### src/rtl/core_pkg.sv
// core_pkg: shared RV32I core types and constants.
package core_pkg;
    localparam int XLEN = 32;
    localparam logic [XLEN-1:0] NOP_INSTR = 32'h0000_0013;
    typedef enum logic [1:0] {IDLE, REQ, WAIT, HOLD} fetch_state_t;
endpackage

### src/rtl/fetch_skid_buf.sv
// fetch_skid_buf: one-entry {instr, pc, valid} holding register for a word returned while decode stalls.
module fetch_skid_buf
    import core_pkg::*;
(
    input  logic            clk,
    input  logic            reset,
    input  logic            load_i,
    input  logic            unload_i,
    input  logic            flush_i,
    input  logic [XLEN-1:0] instr_i,
    input  logic [XLEN-1:0] pc_i,
    output logic [XLEN-1:0] instr_o,
    output logic [XLEN-1:0] pc_o,
    output logic            valid_o
);
    logic [XLEN-1:0] instr_q, pc_q;
    logic            valid_q;
    always_ff @(posedge clk or posedge reset) begin
        if (reset) begin
            instr_q <= '0;
            pc_q    <= '0;
            valid_q <= 1'b0;
        end else if (flush_i) begin
            valid_q <= 1'b0;
        end else if (load_i) begin
            instr_q <= instr_i;
            pc_q    <= pc_i;
            valid_q <= 1'b1;
        end else if (unload_i) begin
            valid_q <= 1'b0;
        end
    end
    assign instr_o = instr_q;
    assign pc_o    = pc_q;
    assign valid_o = valid_q;
endmodule

### src/rtl/fetch.sv
// fetch: RV32I instruction fetch stage; owns the pc, issues single-outstanding word reads
// and presents one instruction at a time to decode, with redirect and wrong-path discard.
module fetch #(
    parameter logic [core_pkg::XLEN-1:0] RESET_PC  = 32'h0000_0000,
    parameter logic [core_pkg::XLEN-1:0] NOP_INSTR = core_pkg::NOP_INSTR
) (
    input  logic                      clk,
    input  logic                      reset,
    input  logic                      stall,
    input  logic                      redirect,
    input  logic [core_pkg::XLEN-1:0] redirect_pc,
    output logic                      imem_req,
    output logic [core_pkg::XLEN-1:0] imem_addr,
    input  logic                      imem_ready,
    input  logic [core_pkg::XLEN-1:0] imem_data,
    input  logic                      imem_data_valid,
    output logic [core_pkg::XLEN-1:0] instr,
    output logic [core_pkg::XLEN-1:0] instr_pc,
    output logic                      instr_valid
);
    import core_pkg::*;

    fetch_state_t    state_q, state_d;
    logic [XLEN-1:0] pc_q, pc_d, instr_q, instr_d, ipc_q, ipc_d;
    logic            valid_q, valid_d, discard_q, discard_d;
    logic            skid_load, skid_unload, skid_flush, skid_valid, busy;
    logic [XLEN-1:0] skid_instr, skid_pc;

    fetch_skid_buf u_skid (
        .clk      (clk),
        .reset    (reset),
        .load_i   (skid_load),
        .unload_i (skid_unload),
        .flush_i  (skid_flush),
        .instr_i  (imem_data),
        .pc_i     (pc_q),
        .instr_o  (skid_instr),
        .pc_o     (skid_pc),
        .valid_o  (skid_valid)
    );

    // A response arriving in the redirect cycle retires the old request, so nothing is left to discard.
    assign busy = (state_q == WAIT && !imem_data_valid) || (state_q == REQ && imem_ready);

    always_comb begin
        state_d     = state_q;
        pc_d        = pc_q;
        discard_d   = discard_q;
        instr_d     = instr_q;
        ipc_d       = ipc_q;
        valid_d     = valid_q;
        skid_load   = 1'b0;
        skid_unload = 1'b0;
        skid_flush  = 1'b0;
        if (valid_q && !stall) begin
            valid_d = 1'b0;
            instr_d = NOP_INSTR;
        end
        case (state_q)
            IDLE: state_d = REQ;
            REQ:  if (imem_ready) state_d = WAIT;
            WAIT: if (imem_data_valid) begin
                if (discard_q) begin
                    discard_d = 1'b0;
                    state_d   = REQ;
                end else begin
                    pc_d = pc_q + 32'd4;
                    if (!valid_q || !stall) begin
                        instr_d = imem_data;
                        ipc_d   = pc_q;
                        valid_d = 1'b1;
                        state_d = REQ;
                    end else begin
                        skid_load = 1'b1;
                        state_d   = HOLD;
                    end
                end
            end
            HOLD: if (!stall) begin
                instr_d     = skid_instr;
                ipc_d       = skid_pc;
                valid_d     = skid_valid;
                skid_unload = 1'b1;
                state_d     = REQ;
            end
            default: state_d = IDLE;
        endcase
        if (redirect) begin
            pc_d        = redirect_pc & ~32'd3;
            instr_d     = NOP_INSTR;
            valid_d     = 1'b0;
            skid_flush  = 1'b1;
            skid_load   = 1'b0;
            skid_unload = 1'b0;
            discard_d   = busy;
            state_d     = busy ? WAIT : REQ;
        end
    end

    always_ff @(posedge clk or posedge reset) begin
        if (reset) begin
            state_q   <= IDLE;
            pc_q      <= RESET_PC;
            discard_q <= 1'b0;
            instr_q   <= NOP_INSTR;
            ipc_q     <= RESET_PC;
            valid_q   <= 1'b0;
        end else begin
            state_q   <= state_d;
            pc_q      <= pc_d;
            discard_q <= discard_d;
            instr_q   <= instr_d;
            ipc_q     <= ipc_d;
            valid_q   <= valid_d;
        end
    end

    assign imem_req    = state_q == REQ;
    assign imem_addr   = pc_q;
    assign instr       = instr_q;
    assign instr_pc    = ipc_q;
    assign instr_valid = valid_q;
endmodule

### config.mk
export PLATFORM = ihp-sg13g2
export DESIGN_NAME = fetch
export DESIGN_NICKNAME = d
export VERILOG_FILES = /design/src/rtl/core_pkg.sv /design/src/rtl/fetch_skid_buf.sv /design/src/rtl/fetch.sv
export SDC_FILE = /design/constraint.sdc
export NUM_CORES = 1
export LEC_CHECK = 0
export ABC_CLOCK_PERIOD_IN_PS = 9920
export BUFFER_PORTS_ARGS = -buffer_cell sg13g2_buf_2
export CORE_ASPECT_RATIO = 0.75
export CORE_MARGIN = 20
export CORE_UTILIZATION = 45
export CTS_BUF_LIST = sg13g2_buf_2
export CTS_CLUSTER_SIZE = 4
export DETAILED_ROUTE_END_ITERATION = 8
export GPL_TIMING_DRIVEN = 0
export PLACE_DENSITY = 0.8
export SLEW_MARGIN = 25
export SYNTH_ARGS = -nofsm -noshare
export SYNTH_HDL_FRONTEND = slang
export SYNTH_SLANG_ARGS = --single-unit
export TNS_END_PERCENT = 50
### constraint.sdc
create_clock -name clk -period 9.92 [get_ports clk]
set_input_delay 1.984 -clock clk [delete_from_list [all_inputs] [get_ports clk]]
set_output_delay 1.984 -clock clk [all_outputs]
set_load 0.01 [all_outputs]
# --- Word-level counts from Yosys, hierarchy flattened ---
# Cells that the tools add are included.
totals:
  regBits: 165
  in_bits: 70
  out_inout_bits: 98
  elab_cells: 86
classes:
  n_addsub: 1
  eq_ne: 11
  muxes: 46
  n_bitwise: 1
  n_reduce_logical: 18
ops:
  columns: ["cell", "n"]
  rows:
  - ["32-bit two-way mux", 14]
  - ["32-bit one-hot mux with 2 select lines", 2]
  - ["32-bit by 3-bit adder with 32-bit output, second input constant", 1]
  - ["1-bit two-way mux", 21]
  - ["2-bit two-way mux", 7]
  - ["2-bit inequality test, second input constant", 4]
  - ["2-bit one-hot mux with 4 select lines", 1]
  - ["3-bit inequality test, second input constant", 2]
  - ["3-bit AND reduction", 2]
  - ["2-bit nonzero test", 3]
  - ["5-bit AND reduction", 1]
  - ["2-bit equality test, second input constant", 2]
  - ["2-bit AND reduction", 2]
  - ["1-bit logical AND", 3]
  - ["1-bit logical NOT", 3]
  - ["3-bit by 2-bit inequality test with 1-bit output, second input constant", 1]
  - ["3-bit nonzero test", 1]
  - ["2-bit by 1-bit equality test with 1-bit output, second input constant", 1]
  - ["2-bit logical NOT", 1]
  - ["1-bit logical OR", 2]
  - ["2-bit by 1-bit inequality test with 1-bit output, second input constant", 1]
  - ["1-bit one-hot mux with 2 select lines", 1]
  - ["1-bit inverter", 1]

# --- Logic depth before layout (Yosys ltp) ---
# Gate-level depths: netlist (run 1).
logic_depth:
  ltp_word: 9
  ltp_mapped: 8
  depth_no_buf: 5

# --- Cells and area by module ---
# From an unflattened synthesis (run 1), not the netlist that was laid out.
hier_totals:
  hier_cells: 692
  hier_area_um2: 13663.0
by_module_without_submodules:
  columns: ["module", "instances", "cells_per_inst", "area_each_um2", "seq_area_each_um2"]
  rows:
  - ["fetch", 1, 551, 8980.0, 4800.9]
  - ["fetch_skid_buf", 1, 141, 4683.0, 3184.3]

# --- Least setup slack after synthesis (run 1) ---
# No wires, ideal clock.
synth_timing:
  path_kind: "in2reg"
  startpoint: "input imem_data_valid"
  endpoint: "register u_skid.pc_q[14] (netlist: u_skid.pc_o[14])"
  setup_time_ps: 123
  arrival_ps: 2804
  required_ps: 9797
  setup_slack_ps: 6993
  stages: 6
  path_cell_list: "nand2b_1 nor2_2 and3_1 buf_4 buf_4 mux2_2"
synth_between:
  elab_chain_len: 4
synth_rtl:
  columns: ["item", "line", "source"]
  rows:
  - ["from (decl)", "fetch.sv:16", "input logic imem_data_valid,"]
  - ["1-bit two-way mux", "fetch.sv:62", "WAIT: if (imem_data_valid) begin"]
  - ["1-bit two-way mux", "fetch.sv:59", "case (state_q)"]
  - ["1-bit two-way mux", "fetch.sv:88", "if (redirect) begin"]
  - ["2-bit AND reduction (no line)", null, null]
  - ["to (signal assigned)", "fetch_skid_buf.sv:27", "pc_q <= pc_i;"]
  - ["to (decl)", "fetch_skid_buf.sv:16", "logic [XLEN-1:0] instr_q, pc_q;"]
# Every way passes these cells.
# A chain may end at the register's enable or synchronous reset.

# --- Worst setup path after layout (run 1) ---
# Ends and elaborated chain as after synthesis.

==> results of run 1 <==
power groups by stage:
stage	logic, uW	clock network, uW	registers, uW
after floorplan	177	0	1030
final	315	248	1000
after global placement	299	0	1030
after detailed placement	319	0	1020
after global routing	341	280	1010
after CTS	319	249	1000
synth_stat cells, types with 2 or more instances:
cell	instances	share of area
buf_1	34	0.019
buf_4	13	0.014
and2_1	6	0.0041
mux2_2	2	0.0030
nand2_1	72	0.039
o21ai_1	31	0.021
a21oi_1	33	0.023
dfrbpq_1	159	0.59
nor2_2	3	0.0025
nand3_1	12	0.0082
nor2b_1	3	0.0020
xnor2_1	6	0.0066
buf_8	2	0.0036
xor2_1	24	0.026
nor3_2	2	0.0025
inv_1	12	0.0049
mux2_1	121	0.17
a22oi_1	30	0.025
nor2_1	7	0.0038
a21o_1	3	0.0029
nor3_1	2	0.0014
nor4_2	3	0.0049
nand2b_1	3	0.0020
nand4_1	18	0.015
a221oi_1	5	0.0055
buf_2	7	0.0048
cells in the final DEF, fill, tap and decap left out, types with 18 or more instances in the layout:
cell type  count
nand2_1       72
buf_1         98
dfrbpq_1     159
a21oi_1       33
o21ai_1       31
a22oi_1       30
mux2_1       121
xor2_1        24
nand4_1       18
buf_2        215
registers in the layout, indices dropped and copies added, names as in the netlist:
signal	cells
discard_q	1
imem_addr	30
instr	32
instr_pc	30
instr_valid	1
state_q	2
u_skid.instr_o	32
u_skid.pc_o	30
u_skid.valid_o	1
worst max path at each step:
stage,from,end,slack [ns]
2_1_floorplan,reset,discard_q,5.02
3_3_place_gp,reset,instr_pc[23],3.93
3_5_place_dp,imem_data_valid,u_skid.pc_o[26],6.10
4_1_cts,imem_data_valid,u_skid.pc_o[26],6.57
5_1_grt,imem_data_valid,u_skid.pc_o[13],6.52
6_report,imem_data_valid,u_skid.pc_o[14],6.57
tightest hold or removal path, stage by stage, from the launching register on:
cell	delay, ns
dfrbpq_1	0.18
nand2_1	0.04
a21oi_1	0.05
cell type report:
| type | count | area (um2) | share of cell area |
|---|---|---|---|
| sequential | 159 | 7790 | 0.497 |
| multi-input combinational | 390 | 4870 | 0.311 |
| buffer | 56 | 546 | 0.0349 |
| clock inverter | 1 | 5.44 | 0.000348 |
| tie | 4 | 29.0 | 0.00185 |
| timing repair buffer | 223 | 1910 | 0.122 |
| inverter | 12 | 65.3 | 0.00417 |
| clock buffer | 49 | 445 | 0.0284 |
metrics by stage:
step / hold slack, ns / area, um2 / worst slack [ns] / power [uW]
after floorplan: 0.279 / 13300 / 5.02 / 1210
after global placement: 0.281 / 14700 / 3.93 / 1320
after detailed placement: 0.286 / 15200 / 6.10 / 1340
after CTS: 0.301 / 15700 / 6.57 / 1570
after global routing: 0.314 / 15700 / 6.52 / 1630
final: 0.299 / 15700 / 6.57 / 1570
cells by family (layout without fill, tap and decap cells):
group                     Yosys count  after routing  share of synthesized area
DFF                               159            159                      0.587
and+or+nand+nor                   135            135                     0.0892
other                               1              4                   0.000546
AOI/OAI and AO/OA                 102            102                     0.0766
muxes                             123            123                      0.168
buffers and inverters              68            341                     0.0460
xor gates and xnor gates           30             30                     0.0328
per-layer routing:
metal / share of wire / vias up
Metal1: - / 2831
Metal2: 0.52 / 2576
Metal3: 0.47 / 56
Metal4: 0.0096 / 0
Metal5: 0 / -
==> impl_metrics.csv, run 1 <==
group,metric,value,unit
grt,grt_use_metal4,0.000872,
sta,slew_headroom,0.836,
place,dpl.cell_count,844,
die,boundaryPins,168,
sta,setup_viol,0,
clock_network,cts_tree,"built",
sta,skew,0.0187,ns
synthesis,yosys_most_used_dff,"dfrbpq_1",
worst_setup_path,max_stage_delay,0.28,ns
grt,track_usage,0.0850,
cells_and_area,stdcell_count,894,
cells_and_area,fin_nets,965,
sta,finalCriticalPeriod,3.35,ns
place,port_buffers,159,
clock_network,clk_pin_slew,0.05,ns
die,taps,0,
grt,grt.overflow.total,0,
sta,drv_slew,0,
synthesis,ys_types,31,
route,post_drt_wl_per_cell,32.8,um
die,die_area,45000,um2
cells_and_area,fillers,1532,
die,core,28400,um2
sta,period_share,0.338,
die,die_h,189,um
worst_setup_path,slowest_stage,"buf_1",
synthesis,synthCells,618,
power,clkPwrFrac,0.159,
synthesis,yosysWarnings,1,
place,gp_congestion,0.548,
cells_and_area,n_antenna_cell,0,
run_status,violations,"fanout limit",
grt,gr-usage-metal2,0.198,
route,wl_metal2,15200,um
grt,grt_pass1_vias,5877,
sta,tns,0,ns
worst_setup_path,crit_path_end_kind,"register",
grt,antenna_found_initial,0,
route,route.metal4.wl,280,um
grt,grt_pass1_wl,43700,um
clock_network,clkLatencyLatePin,0.44,ns
route,drc,0,
route,vias,5463,
route,postRouteAntennaNets,0,
clock_network,cts_setup_buffers,0,
cells_and_area,layout-drive-gt1-share,0.270,
synthesis,synth-seq-cells,159,
clock_network,cts_resized,0,
route,metal3RoutedLength,13900,um
worst_setup_path,path_delay_family,"buffers and inverters",
worst_setup_path,crit_path_cell_trace,"buf_2 > nand2b_1 > nor2_2 > and3_1 > buf_4 > buf_1 > buf_4 > buf_1 > mux2_2",
sta,hold_violations,0,
power,sw_frac_of_total,0.214,
worst_setup_path,crit_cells,9,
worst_setup_path,cp_max_fo,8,
cells_and_area,post-route-util,0.551,
grt,grtUsagemetal3,0.147,
power,seqPwrFrac,0.640,
worst_setup_path,crit_buf_inv,5,
worst_setup_path,rr_endpoint,"u_skid.pc_o[14]",
clock_network,cts_sinks,159,
place,dp_hpwl,23300,um
power,comb_power_share,0.201,
power,cellLeakagePower,0.879,uW
min_path,hold_depth,2,
grt,grt_max_degree,17,
power,ir_worst_vdd,1.32,mV
clock_network,cts_inserted_buffers,49,
die,rows,38,
worst_setup_path,crit_arrival,3.67,ns
min_path,hp-class,"reg2reg",
sta,rsz0062_at_grt,"no",
power,powerDensity,100,nW/um2
route,first_pass_iters,4,
clock_network,htreeDepth,5,
power,p_int,1230,uW
worst_setup_path,ff2ff_path_depth,9,
worst_setup_path,start_kind,"primary input",
route,totalWireLength,29300,um
synthesis,avgSynthCellArea,21.5,um2
sta,tightest_slew,0.411,ns
worst_setup_path,cp.required,10.24,ns
power,p_switching,335,uW
synthesis,syn_area,13300,um2
grt,busiest_layer,"Metal2",
run_status,status,"finished with violations",
clock_network,cts_buffer_depth,3,
sta,fmax,298,MHz
min_path,hold_end,"instr[25]",
worst_setup_path,worstSetupPathType,"in2reg",
min_path,hp-start,"instr[25]",
route,vias_per_cell,6.11,
worst_setup_path,timing.rr.start,"state_q[0]",
worst_setup_path,rrSetupSlack,7.95,ns
die,start_util,0.468,
cells_and_area,syn2layout_area_growth,17.9,%
synthesis,yosysSeqAreaShare,0.587,
route,drt_iter0_drc,281,
run,maxCapViolCount,0,
die,die_w,238,um
clock_network,ctsHoldBuffers,0,
sta,drv_fanout,1,
clock_network,clock_tree.root_cell,"buf_2",
No activity file was read; power rests on OpenSTA's default activity.
==> run 2: changes to the inputs <==
Settings changed: ABC_CLOCK_PERIOD_IN_PS 9920 to 3300.
Clock period 9.92 ns to 3.3 ns, I/O delays scaled along.
==> run 2 against run 1 <==
The run still ends with fanout limit unresolved. Sequential cell count did not move. Global-route usage rose by 0.16 points. Core utilization barely moved. Register-to-register slack got worse by 6.6 ns. Sequential share of layout area barely moved. Critical endpoint is now u_skid.pc_o[16].
==> impl_metrics.csv, run 2 (synthesis results as in run 1) <==
group,metric,value,unit
run_status,violations,"fanout limit",
sta,finalCriticalPeriod,2.03,ns
worst_setup_path,worstSetupPathType,"in2reg",
clock_network,ctsHoldBuffers,0,
place,gp_congestion,0.549,
clock_network,cts_sinks,159,
route,drc,0,
sta,fmax,492,MHz
worst_setup_path,max_stage_delay,0.29,ns
place,port_buffers,159,
worst_setup_path,start_kind,"primary input",
grt,grt.overflow.total,0,
clock_network,cts_tree,"built",
worst_setup_path,path_delay_family,"buffers and inverters",
clock_network,htreeDepth,5,
sta,skew,0.0272,ns
run,maxCapViolCount,0,
die,core,28400,um2
grt,grt_pass1_wl,44700,um
route,vias_per_cell,6.13,
clock_network,cts_buffer_depth,3,
cells_and_area,post-route-util,0.552,
grt,gr-usage-metal2,0.202,
place,dp_hpwl,23400,um
cells_and_area,fin_nets,966,
worst_setup_path,crit_buf_inv,5,
min_path,hp-class,"reg2reg",
grt,grt_use_metal4,0.00107,
cells_and_area,stdcell_area,15700,um2
grt,track_usage,0.0866,
die,start_util,0.468,
die,die_h,189,um
grt,grt_max_degree,17,
sta,slew_headroom,0.842,
clock_network,clkLatencyLatePin,0.44,ns
route,drt_iter0_drc,263,
place,dpl.cell_count,845,
sta,whs,0.302,ns
die,die_area,45000,um2
sta,rsz0062_at_grt,"no",
sta,drv_slew,0,
clock_network,cts_inserted_buffers,49,
power,powerDensity,300,nW/um2
grt,antenna_found_initial,0,
route,vias,5483,
worst_setup_path,crit_arrival,2.34,ns
grt,grtUsagemetal3,0.149,
worst_setup_path,slowest_stage,"buf_1",
grt,grt_pass1_vias,6043,
clock_network,clock_tree.root_cell,"buf_2",
sta,tns,0,ns
worst_setup_path,crit_path_cell_trace,"buf_2 > nand2b_1 > nor2_2 > and3_1 > buf_4 > buf_1 > buf_4 > buf_1 > mux2_1",
clock_network,cts_resized,0,
sta,tightest_slew,0.396,ns
sta,period_share,0.616,
place,placed_cell_area,15200,um2
cells_and_area,syn2layout_area_growth,18.0,%
die,boundaryPins,168,
cells_and_area,final_common_cell,"buf_2",
power,cellLeakagePower,0.885,uW
clock_network,clk_pin_slew,0.06,ns
power,ir_worst_vdd,2.58,mV
cells_and_area,layout-drive-gt1-share,0.270,
sta,hold_violations,0,
sta,drv_fanout,1,
cells_and_area,layout_common_cells,"215 x buf_2, 159 x dfrbpq_1, 121 x mux2_1",
worst_setup_path,cp.required,3.61,ns
route,first_pass_iters,4,
run_status,status,"finished with violations",
route,post_drt_wl_per_cell,33.2,um
route,postRouteAntennaNets,0,
worst_setup_path,crit_path_end_kind,"register",
cells_and_area,stdcell_count,895,
cells_and_area,n_antenna_cell,0,
route,totalWireLength,29700,um
die,taps,0,
worst_setup_path,cp_max_fo,8,
die,rows,38,
die,die_w,238,um
grt,busiest_layer,"Metal2",
clock_network,cts_setup_buffers,0,
sta,setup_viol,0,
==> run 2: changes by cell type in the layout (fill, tap and decap cells not counted), sizes merged <==
cell | before | now
buf | 328 | 329
==> run 2: worst paths after layout <==
path	startpoint	to	slack, ns	cells past startpoint
setup / recovery	imem_data_valid	u_skid.pc_o[16]	1.27	9
hold / removal	instr[6]	instr[6]	0.30	2
setup reg to reg	discard_q	u_skid.pc_o[16]	1.32	8
hold reg to reg	instr[6]	instr[6]	0.30	2
max in group asynchronous	reset	u_skid.pc_o[10]	2.00	6
min in group asynchronous	reset	u_skid.instr_o[8]	0.75	4
==> run 2: per-layer routing <==
layer,vias up,routed length (um)
Metal4,0,348
Metal5,-,0
Metal2,2579,15300
Metal1,2838,-
Metal3,66,14000
==> run 2: worst register-to-register path, delay by kind of cell (launching register included) <==
| kind | cells | stage delay [ns] |
|---|---|---|
| DFF | 1 | 0.20 |
| buffers and inverters | 4 | 0.84 |
| muxes | 1 | 0.23 |
| and+or+nand+nor | 3 | 0.58 |
==> run 2: report_power, final <==
| group | switching, uW | internal (uW) |
|---|---|---|
| clock | 450 | 293 |
| sequential | 95.7 | 2920 |
| combinational | 459 | 485 |
==> run 2: cell type report <==
cell class                 count  area [um2]
fill                        1509       12700
sequential                   159        7790
multi-input combinational    390        4870
timing repair buffer         224        1910
buffer                        56         546
clock buffer                  49         445
inverter                      12        67.1
tie                            4        29.0
clock inverter                 1        5.44
==> run 2: metrics by stage <==
| step | power [uW] | worst slack [ns] |
|---|---|---|
| final | 4700 | 1.27 |
| after CTS | 4720 | 1.26 |
| after detailed placement | 4010 | 0.800 |
| after floorplan | 3610 | 1.05 |
| after global routing | 4890 | 1.20 |
| after global placement | 3960 | 0.419 |
==> run 3: changes to the inputs <==
Settings changed: ABC_CLOCK_PERIOD_IN_PS 3300 to 1650, PLACE_DENSITY 0.8 to 0.83.
Clock period 3.3 ns to 1.65 ns, I/O delays scaled along.
==> run 3 against run 2 <==
The run still ends with fanout limit unresolved. Clock power increased by 100%. Clock skew shrank 0.010 ns. Final cell count increased by 4.0%. Sequential power rose by 100%. Largest cell class unchanged. Die area did not move. Worst hold slack lost 0.26 ns. Global-route usage about the same. Critical path depth stayed put. Sequential share of layout area fell by 1.8 points. Sequential cell count stayed put. Final area is 3.7% higher. Largest power group unchanged.
==> impl_metrics.csv, run 3 (synthesis results as in run 1) <==
group,metric,value,unit
clock_network,cts_tree,"built",
clock_network,cts_sinks,159,
sta,period_share,0.924,
die,die_w,238,um
power,clkPwrFrac,0.159,
run_status,violations,"fanout limit",
clock_network,htreeDepth,5,
power,cellLeakagePower,0.865,uW
worst_setup_path,cp_max_fo,8,
grt,antenna_found_initial,0,
run_status,status,"finished with violations",
min_path,hp-class,"in2reg",
grt,grt.overflow.total,0,
route,drt_iter0_drc,299,
worst_setup_path,crit_path_cell_trace,"buf_4 > nand2b_2 > nor2_2 > and3_1 > buf_4 > buf_4 > buf_4 > buf_2 > mux2_2",
power,sw_frac_of_total,0.216,
die,taps,0,
sta,whs,0.0422,ns
sta,drv_fanout,1,
power,comb_power_share,0.206,
die,core,28400,um2
place,dp_hpwl,23300,um
sta,tightest_slew,0.393,ns
grt,track_usage,0.0864,
power,ir_worst_vdd,6.63,mV
sta,fmax,656,MHz
worst_setup_path,crit_arrival,1.85,ns
clock_network,clock_tree.root_cell,"buf_2",
sta,slew_headroom,0.843,
clock_network,clkLatencyLatePin,0.45,ns
worst_setup_path,cp.required,1.98,ns
place,port_buffers,159,
cells_and_area,syn2layout_area_growth,22.3,%
worst_setup_path,worstSetupPathType,"reg2reg",
grt,grt_max_degree,17,
clock_network,cts_buffer_depth,3,
cells_and_area,n_antenna_cell,0,
cells_and_area,layout-drive-gt1-share,0.277,
sta,rsz0062_at_grt,"no",
sta,skew,0.0167,ns
power,p_switching,2050,uW
cells_and_area,fin_nets,1002,
worst_setup_path,start_kind,"register",
sta,hold_violations,0,
route,first_pass_iters,4,
die,rows,38,
power,power.total,9490,uW
power,p_int,7440,uW
place,gp_congestion,0.548,
grt,grt_pass1_vias,6016,
worst_setup_path,path_common_cell,"buf_4",
sta,drv_slew,0,
die,start_util,0.468,
worst_setup_path,max_stage_delay,0.21,ns
power,powerDensity,584,nW/um2
route,postRouteAntennaNets,0,
worst_setup_path,crit_path_end_kind,"register",
die,die_h,189,um
route,vias,5699,
clock_network,cts_inserted_buffers,49,
route,drc,0,
sta,finalCriticalPeriod,1.52,ns
cells_and_area,layout_common_cells,"228 x buf_2, 159 x dfrbpq_1, 121 x mux2_1",
sta,setup_viol,0,
route,vias_per_cell,6.12,
route,post_drt_wl_per_cell,32.6,um
die,die_area,45000,um2
die,boundaryPins,168,
clock_network,clk_pin_slew,0.06,ns
worst_setup_path,slowest_stage,"mux2_2",
run,maxCapViolCount,0,
power,seqPwrFrac,0.635,
route,totalWireLength,30400,um
grt,grt_pass1_wl,44300,um
cells_and_area,final_common_cell,"buf_2",
-- run 3: cell count changes in the layout (fill, tap and decap cells not counted), sizes merged --
cell / delta
buf: +7
dlygate4sd3: +29
-- run 3: final cells by class --
| cell class | count | area (um2) |
|---|---|---|
| fill | 1457 | 12200 |
| sequential | 159 | 7790 |
| multi-input combinational | 390 | 4870 |
| timing repair buffer | 260 | 2480 |
| buffer | 56 | 546 |
| clock buffer | 49 | 445 |
| inverter | 12 | 70.8 |
| tie | 4 | 29.0 |
| clock inverter | 1 | 5.44 |
-- run 3: per-layer routing --
metal	vias to the layer above	global-route usage	wire length, um
Metal3	87	0.153	14600
Metal2	2700	0.197	15300
Metal1	2912	-	-
Metal5	-	0	0
Metal4	0	0	443
-- run 3: what timing repair did --
item                                    in CTS  in global routing
resized for setup                            8                  7
hold buffers                                 0                 29
setup buffers                                1                  8
endpoints found under the hold margin        0                 29
endpoints found under the setup margin      64                 80
pin swaps                                    1                  3
-- run 3: final timing paths --
| path | slack [ns] | start | to | cells past startpoint |
|---|---|---|---|---|
| worst max-delay path | 0.13 | state_q[0] | u_skid.pc_o[14] | 9 |
| worst min-delay path | 0.04 | imem_data[0] | instr[0] | 2 |
| worst max register to register | 0.13 | state_q[0] | u_skid.pc_o[14] | 9 |
| worst min register to register | 0.30 | instr[25] | instr[25] | 2 |
| max in group asynchronous | 0.44 | reset | instr[16] | 7 |
| min in group asynchronous | 0.39 | reset | u_skid.pc_o[8] | 4 |
-- run 3: metrics by stage --
stage          area [um2]  TNS (ns)  utilization  setup slack, ns  instances
2_1_floorplan       13300         0            -            0.377        621
3_3_place_gp        14800     -1.19        0.519          -0.0373        780
3_5_place_dp        15200    -26.93        0.535           -0.505        843
4_1_cts             15700         0        0.552          0.00634        894
5_1_grt             16200         0        0.572          0.00118        931
6_report            16200         0        0.572            0.126        931
-- run 3: worst max-delay path: cells and delay by family (launching register included) --
kind	cells	cell delay (ns)
flops	1	0.18
simple gates	3	0.40
buf+inv	5	0.61
mux	1	0.21
-- run 3: power by group through the flow --
stage	clock [uW]	sequential, uW	combinational [uW]
final	1510	6030	1950
after global routing	1680	6060	2120
after CTS	1500	6030	1910
after detailed placement	0	6120	1910
after global placement	0	6110	1790
after floorplan	0	6160	1060
